$ cat src/rtl/sbox_loader_pkg.sv
// Shared types and helpers for the S-box loader slice.
// The read-back verify path is enabled by defining SBOX_LOADER_VERIFY_EN.
package sbox_loader_pkg;

    localparam int unsigned SBOX_WORDS = 16;
    localparam int unsigned SBOX_AW    = 4;

    typedef enum logic [1:0] {
        IDLE,
        LOAD,
        VERIFY,
        DONE
    } state_t;

    // Rotate-left-by-one then XOR: one step of the load signature.
    function automatic logic [31:0] sig_step(input logic [31:0] sig, input logic [31:0] word);
        return {sig[30:0], sig[31]} ^ word;
    endfunction

endpackage

$ cat src/rtl/sbox_loader_sig.sv
// Rotate-XOR signature register with synchronous seed reload.
module sbox_sig
    import sbox_loader_pkg::*;
#(
    parameter logic [31:0] SEED = '0
) (
    input  logic        clk,
    input  logic        rst,
    input  logic        clr,
    input  logic        en,
    input  logic [31:0] data,
    output logic [31:0] sig
);

    always_ff @(posedge clk) begin
        if (rst || clr) begin
            sig <= SEED;
        end else if (en) begin
            sig <= sig_step(sig, data);
        end
    end

endmodule

$ cat src/rtl/sbox_loader.sv
// Write-side controller for sbox_ram: streams 16 rows into CA 0..15, then hands CEN back to the core.
// Define SBOX_LOADER_VERIFY_EN to add a signature-checked read-back pass after the load.
module sbox_loader
    import sbox_loader_pkg::*;
#(
    parameter int unsigned  WORDS    = SBOX_WORDS,
    parameter int unsigned  AW       = SBOX_AW,
    parameter logic [31:0]  SIG_SEED = 32'h0000_0000
) (
    input  logic          CLK,
    input  logic          RST,
    input  logic          START,
    input  logic [31:0]   DIN,
    input  logic          DIN_VALID,
    output logic          DIN_READY,
    input  logic          CORE_CEN,
    output logic          INIT,
    output logic          CEN,
    output logic          WEN,
    output logic [AW-1:0] CA,
    output logic [31:0]   SI,
    input  logic [31:0]   SO,
    output logic          BUSY,
    output logic          SBOX_OK,
    output logic          ERR
);

    localparam int unsigned CW = AW + 1;
    localparam logic [AW:0] NW = CW'(WORDS);

    state_t        state, state_nx;
    logic [AW:0]   cnt, cnt_nx;
    logic          rdy_q, rdy_nx;
    logic          init_q, init_nx;
    logic          cen_q, cen_nx;
    logic          wen_q, wen_nx;
    logic [AW-1:0] ca_q, ca_nx;
    logic [31:0]   si_q, si_nx;
    logic          busy_q, busy_nx;
    logic          ok_q, ok_nx;

    logic hs;
    logic start_go;
    logic load_end;

    assign hs       = DIN_VALID & rdy_q;
    assign start_go = START && ((state == IDLE) || (state == DONE));
    // cnt reaches WORDS on the last handshake edge, so this cycle carries the final write.
    assign load_end = (state == LOAD) && (cnt == NW);

`ifdef SBOX_LOADER_VERIFY_EN
    logic [AW:0] vcnt, vcnt_nx;
    logic        err_q, err_nx;
    logic [31:0] sig_wr, sig_rd;
    logic        rd_en;
    logic        verify_end;
    logic        sig_match;

    // SO for the read issued at vcnt=i is present at vcnt=i+1.
    assign rd_en      = (state == VERIFY) && (vcnt != '0) && (vcnt <= NW);
    assign verify_end = (state == VERIFY) && (vcnt == CW'(WORDS + 1));
    assign sig_match  = (sig_wr == sig_rd);

    sbox_sig #(.SEED(SIG_SEED)) u_sig_wr (
        .clk  (CLK),
        .rst  (RST),
        .clr  (start_go),
        .en   (hs),
        .data (DIN),
        .sig  (sig_wr)
    );

    sbox_sig #(.SEED(SIG_SEED)) u_sig_rd (
        .clk  (CLK),
        .rst  (RST),
        .clr  (start_go),
        .en   (rd_en),
        .data (SO),
        .sig  (sig_rd)
    );
`else
    logic unused_in;
    assign unused_in = ^{SO, SIG_SEED};
`endif

    always_ff @(posedge CLK) begin
        if (RST) begin
            state <= IDLE;
        end else begin
            state <= state_nx;
        end
    end

    always_comb begin
        state_nx = state;
        case (state)
            IDLE, DONE: begin
                if (START) begin
                    state_nx = LOAD;
                end
            end
            LOAD: begin
                if (load_end) begin
`ifdef SBOX_LOADER_VERIFY_EN
                    state_nx = VERIFY;
`else
                    state_nx = DONE;
`endif
                end
            end
            VERIFY: begin
`ifdef SBOX_LOADER_VERIFY_EN
                if (verify_end) begin
                    state_nx = DONE;
                end
`else
                state_nx = IDLE;
`endif
            end
            default: state_nx = IDLE;
        endcase
    end

    always_comb begin
        cnt_nx  = cnt;
        rdy_nx  = 1'b0;
        init_nx = init_q;
        cen_nx  = 1'b0;
        wen_nx  = 1'b0;
        ca_nx   = ca_q;
        si_nx   = si_q;
        busy_nx = busy_q;
        ok_nx   = ok_q;
`ifdef SBOX_LOADER_VERIFY_EN
        vcnt_nx = vcnt;
        err_nx  = err_q;
`endif
        case (state)
            IDLE, DONE: begin
                init_nx = 1'b0;
                if (START) begin
                    cnt_nx  = '0;
                    ok_nx   = 1'b0;
                    busy_nx = 1'b1;
                    init_nx = 1'b1;
                    rdy_nx  = 1'b1;
`ifdef SBOX_LOADER_VERIFY_EN
                    err_nx  = 1'b0;
`endif
                end
            end
            LOAD: begin
                if (hs) begin
                    cen_nx = 1'b1;
                    wen_nx = 1'b1;
                    ca_nx  = cnt[AW-1:0];
                    si_nx  = DIN;
                    cnt_nx = cnt + 1'b1;
                end
                rdy_nx = (cnt_nx < NW);
                if (load_end) begin
                    rdy_nx = 1'b0;
`ifdef SBOX_LOADER_VERIFY_EN
                    vcnt_nx = '0;
                    cen_nx  = 1'b1;
                    ca_nx   = '0;
`else
                    init_nx = 1'b0;
                    busy_nx = 1'b0;
                    ok_nx   = 1'b1;
`endif
                end
            end
            VERIFY: begin
`ifdef SBOX_LOADER_VERIFY_EN
                vcnt_nx = vcnt + 1'b1;
                if (vcnt < CW'(WORDS - 1)) begin
                    cen_nx = 1'b1;
                    ca_nx  = vcnt[AW-1:0] + 1'b1;
                end
                if (verify_end) begin
                    init_nx = 1'b0;
                    busy_nx = 1'b0;
                    ok_nx   = sig_match;
                    err_nx  = !sig_match;
                end
`endif
            end
            default: begin
                init_nx = 1'b0;
                busy_nx = 1'b0;
            end
        endcase
    end

    always_ff @(posedge CLK) begin
        if (RST) begin
            cnt    <= '0;
            rdy_q  <= 1'b0;
            init_q <= 1'b0;
            cen_q  <= 1'b0;
            wen_q  <= 1'b0;
            ca_q   <= '0;
            si_q   <= '0;
            busy_q <= 1'b0;
            ok_q   <= 1'b0;
`ifdef SBOX_LOADER_VERIFY_EN
            vcnt   <= '0;
            err_q  <= 1'b0;
`endif
        end else begin
            cnt    <= cnt_nx;
            rdy_q  <= rdy_nx;
            init_q <= init_nx;
            cen_q  <= cen_nx;
            wen_q  <= wen_nx;
            ca_q   <= ca_nx;
            si_q   <= si_nx;
            busy_q <= busy_nx;
            ok_q   <= ok_nx;
`ifdef SBOX_LOADER_VERIFY_EN
            vcnt   <= vcnt_nx;
            err_q  <= err_nx;
`endif
        end
    end

    // The core regains CEN in the same cycle INIT falls.
    assign CEN       = init_q ? cen_q : CORE_CEN;
    assign DIN_READY = rdy_q;
    assign INIT      = init_q;
    assign WEN       = wen_q;
    assign CA        = ca_q;
    assign SI        = si_q;
    assign BUSY      = busy_q;
    assign SBOX_OK   = ok_q;
`ifdef SBOX_LOADER_VERIFY_EN
    assign ERR       = err_q;
`else
    assign ERR       = 1'b0;
`endif

endmodule

$ cat config.mk
export PLATFORM = asap7
export DESIGN_NAME = sbox_loader
export DESIGN_NICKNAME = d
export VERILOG_FILES = /design/src/rtl/sbox_loader_pkg.sv /design/src/rtl/sbox_loader_sig.sv /design/src/rtl/sbox_loader.sv
export SDC_FILE = /design/constraint.sdc
export NUM_CORES = 1
export LEC_CHECK = 0
export ABC_CLOCK_PERIOD_IN_PS = 280
export BUFFER_PORTS_ARGS = -buffer_cell BUFx2_ASAP7_75t_R
export CAP_MARGIN = 40
export CORE_MARGIN = 2
export CORE_UTILIZATION = 47
export CORNER = TC
export CTS_CLUSTER_DIAMETER = 40
export DETAILED_ROUTE_END_ITERATION = 16
export GPL_ROUTABILITY_DRIVEN = 0
export GPL_TIMING_DRIVEN = 1
export PLACE_DENSITY_LB_ADDON = 0.08
export SLEW_MARGIN = 20
export SYNTH_ARGS = -nofsm -noshare
export SYNTH_HDL_FRONTEND = slang
export SYNTH_SLANG_ARGS = --single-unit
$ cat constraint.sdc
# times in ps, capacitances in fF
create_clock -name CLK -period 280 [get_ports CLK]
set_input_delay 14 -clock CLK [delete_from_list [all_inputs] [get_ports CLK]]
set_output_delay 14 -clock CLK [all_outputs]
set_load 2 [all_outputs]
Word level (Yosys, flattened, before mapping)
Cells that the tools add are included.
- $add $sub $neg: 1
- $lt $le $gt $ge: 1
- equal/unequal tests: 6
- mux-type cells: 19
- bitwise gates (word level): 2
- reduce and logical (&&, ||, !) cells: 10
- operator list (kind ; count):
    two-way mux 5 bit ; 3
    case mux 5 bit (2 select lines) ; 1
    two-way mux 1 bit ; 8
    case mux 1 bit (2 select lines) ; 4
    AND reduction 2 bit ; 4
    case mux 2 bit (3 select lines) ; 1
    adder 5 x 1 -> 5 bit (second input constant) ; 1
    equality test 5 bit (second input constant) ; 1
    less-than comparator 5 bit (second input constant) ; 1
    equality test 2 bit (second input constant) ; 2
    two-way mux 2 bit ; 2
    inequality test 2 bit (second input constant) ; 2
    OR reduction 2 bit ; 2
    AND reduction 3 bit ; 1
    equality test 2 x 1 -> 1 bit (second input constant) ; 1
    logical NOT 2 bit ; 1
    nonzero test 2 bit ; 1
    AND 1 bit ; 1
    logical AND 1 bit ; 1
    NOT 1 bit ; 1
- flip-flop bits (word level): 48
- input bits: 69
- output and inout bits: 43
- logic and storage cells: 48

Logic depth before layout (Yosys ltp)
- depth after elaboration: 6
- gate-level depth with buffers: 5

Worst setup path after synthesis
Ideal clock, no wire load.
- kind: reg2reg
- start: reg state[0]
- end: reg si_q[15] (netlist: SI[15])
- arrival time: 209.3 ps
- required time: 259.9 ps
- setup slack: 50.6 ps
- stages on the path, launching flop included: 6
- path through: DFFHQNx1 > INVx1 > AND2x2 > AND3x1 > BUFx3 > OA211x2
- cells in the longest elaborated chain, start to end: 2
- ends and longest elaborated chain (what ; RTL line ; RTL):
    start, declared ; sbox_loader.sv:31 ; state_t state, state_nx;
    start signal, assigned ; sbox_loader.sv:90 ; state <= state_nx;
    equality test 2 x 1 -> 1 bit ; sbox_loader.sv:138 ; case (state)
    AND reduction 2 bit (no line) ; n/a ;
    end signal, assigned ; sbox_loader.sv:218 ; si_q <= si_nx;
    end, declared ; sbox_loader.sv:38 ; logic [31:0] si_q, si_nx;
No other way between the ends.
A chain may end at the register's enable or synchronous reset.

Final worst setup path
- start: reg state[1]
- end: reg si_q[15] (netlist: SI[15])
The elaborated chain is that of the path after synthesis.

==> metrics.md <==
| Metric | Value |
|---|---|
| Post_cts resized | `0` |
| Vias per cell | `5.95` |
| Final wirelength | `644 um` |
| Sequential fraction of the synthesis area | `0.472` |
| Synth Register Bits | `48` |
| Outcome | `completed` |
| R2R Setup Slk | `29 ps` |
| Initial DRC Count | `54` |
| Root Buffer | `BUFx2` |
| Fraction of layout cells with a size suffix above 1 | `0.564` |
| Area contributors post-synth | `DFFHQNx1 (47%), OA211x2 (13%), OR2x2 (9.4%)` |
| Avg Synthesized Cell Area | `0.129 um2` |
| Clock transition at the registers of the reported paths | `41 ps` |
| Clk buf depth | `2` |
| Crit Path Category | `reg2reg` |
| Flop pwr share | `0.591` |
| Pre-CTS setup slack | `39.1 ps` |
| Ys Warns | `1` |
| Mapped Cells | `229` |
| Grt total ovfl | `0` |
| Vias | `2,202` |
| Reg2reg path depth | `5` |
| IO Pins | `112` |
| Residual DRC count | `0` |
| Worst Max-Slew Pin Slew | `81.2 ps` |
| DP Wirelength | `483 um` |
| Reg-to-Reg End | `SI[15]$_SDFFE_PP0P_` |
| DP Cell Count | `357` |
| Fillcell total | `345` |
| Final instance count without filler cells | `370` |
| XOR/XNOR Fraction of Synth Area | `0.0108` |
| Layout Nets | `383` |
| Core Box Area | `59.6 um2` |
| Dominant synthesized flop cell | `DFFHQNx1` |
| Max Transition Viols Final | `0` |
| Required @ worst endpoint | `335 ps` |
| Min Tclk post-route | `251 ps` |
| Postcts setup bufs | `0` |
| Worst skew pair latency | `56 ps` |
| Max H-tree Level | `2` |
| Final Util | `0.631` |
| Max_slew headroom | `0.746` |
| Sink Count | `48` |
| Synthesized Nets | `298` |
| Pin count of the biggest net entering global routing | `34` |
| Static Leak | `37.4 nW` |
| Switch Pwr | `87.3 uW` |
| Hold_sp | `DIN[12]` |
| Yosys top cell by area | `DFFHQNx1` |
| CTS tree | `built` |
| Area Overhead vs Synth | `26.9%` |
| Top cells by count, synth | `DFFHQNx1 (48), INVx1 (48), OA211x2 (34), OR2x2 (32)` |
| Part of the power in the clock network | `0.272` |
| Clock skew | `4.80 ps` |
| Cell Pwr Density | `9580 nW/um2` |
| Num CTS Buffers | `5` |
| Syn Std Cell Area | `29.6 um2` |
| Post-route setup slack | `29.0 ps` |
| Crit-path cells | `INVx1, OR4x2, BUFx6f, OR2x2, OA211x2` |
| RSZ-0062 raised after global routing | `false` |
| Width of the die | `11.9 um` |
| Simple-Gate Fraction of Synth Area | `0.197` |
| Combinational family with the most area after synthesis | `compound AO/OA/AOI/OAI gates` |
| Worst r2r src | `state[1]$_SDFFE_PP0P_` |
| Post-synthesis compound-gate area fraction | `0.201` |
| Critical-path top delay cell | `DFFHQNx1` |
| Adder-cell area share of the yosys netlist | `0` |
| Vias in the first global route | `2,008` |
| Post-CTS Hold Buffers | `6` |
| N_diodes | `0` |
| # port buffers | `78` |
| Critical path peak fanout | `18` |
| Die Span Y | `11.9 um` |
| Design Power | `360 uW` |
| Total negative slack | `0 ps` |
| Min-Delay Path Class | `in2reg` |
| Max-cap violations | `0` |
| Hold path cells | `3` |
| Router iterations before antenna repair | `4` |
| Endpoints failing setup | `0` |
| FP Rows | `28` |
| Pint | `273 uW` |
| Gate power share | `0.136` |
| Worst VDD drop | `2.58 mV` |
| Fin crit share | `0.896` |
| Total Die Area | `143 um2` |
| Tot GR Track Use | `0.0556` |
| Final hold slack | `6.09 ps` |
| Slowest stage delay, CP | `76 ps` |
| WP data arrival | `306 ps` |
| Beginning of the critical path | `state[1]$_SDFFE_PP0P_` |
| Starting Density | `0.497` |
| Critical Path Sink Type | `register` |
| Final hold violation count | `0` |
| Top cell type's share of synthesized area | `0.472` |
| First-pass GRT wire length | `1.01 mm` |
| DP Area | `36.5 um2` |
| Async S/R FF share, synth | `0` |
| Sw frac | `0.242` |
| Netlist cell types | `29` |
| Min-Delay Endpoint | `SI[12]$_SDFFE_PP0P_` |
| Antenna Violating Nets Remaining | `0` |
| CP Launch Type | `register` |
| Routed len/inst | `1.74 um` |
| Design Area, Final | `37.6 um2` |
| Max Freq | `3.98 GHz` |
[state kept, by name, indices dropped and copies added, names as in the netlist]
| signal | count |
|---|---|
| SI | 32 |
| WEN | 1 |
| cnt | 5 |
| BUSY | 1 |
| SBOX_OK | 1 |
| state | 2 |
| INIT | 1 |
| DIN_READY | 1 |
| CA | 4 |
[cells in the final DEF (no fill, tap or decap), drive strengths merged, types with 3 or more instances in the layout]
master / n
BUF: 99
INV: 49
DFFHQN: 48
OA211: 34
OR2: 32
AND2: 6
AO21: 6
NAND2: 5
AND3: 5
NOR2: 5
AOI21: 4
AND5: 3
OR3: 3
[area by class of cell]
class / instances / area [um2] / area share
Inverter: 49 / 2.16 / 0.0574
Sequential cell: 48 / 14.0 / 0.372
Tie cell: 1 / 0.0437 / 0.00116
Clock buffer: 7 / 0.642 / 0.0171
Timing Repair Buffer: 92 / 7.00 / 0.186
Tap cell: 56 / 1.63 / 0.0434
Multi-Input combinational cell: 117 / 12.1 / 0.322
[critical path, delay by kind of cell, from the launching register on]
family	cells	cell delay (ps)
flip-flops	1	76
AO/OA/AOI/OAI	1	34
buffers and inverters	2	47
AND/OR/NAND/NOR	2	87
[routing by layer]
layer  track usage  wire (um)  up-vias
M1               -          -      910
M2           0.131        261     1106
M3          0.0942        253      138
M4          0.0243         72       48
M5          0.0249         57        0
M6               0          0        0
M7               0          0        -
[worst max-delay path by stage]
stage,cells after the start,to,slack (ps)
after detailed placement,5,SI[15]$_SDFFE_PP0P_,39
after CTS,5,SI[15]$_SDFFE_PP0P_,34
final,5,SI[15]$_SDFFE_PP0P_,29
after global placement,5,SI[19]$_SDFFE_PP0P_,38
after global routing,5,SI[15]$_SDFFE_PP0P_,24
after floorplan,5,SI[15]$_SDFFE_PP0P_,51
[kinds of logic (layout without fill, tap and decap cells)]
kind of cell | after synthesis | after routing
xor+xnor | 2 | 2
other cells | 1 | 1
compound gates | 51 | 51
simple gates | 64 | 64
flops | 48 | 48
buf+inv | 63 | 148
[power by group through the flow]
stage / Clock [mW] / Combinational [mW] / Sequential [mW]
after CTS: 0.0989 / 0.0498 / 0.213
after floorplan: 0 / 0.0297 / 0.222
after global routing: 0.104 / 0.0522 / 0.213
final: 0.0981 / 0.0491 / 0.213
after global placement: 0 / 0.0480 / 0.222
after detailed placement: 0 / 0.0481 / 0.222
Power figures use the tool's default switching activity.
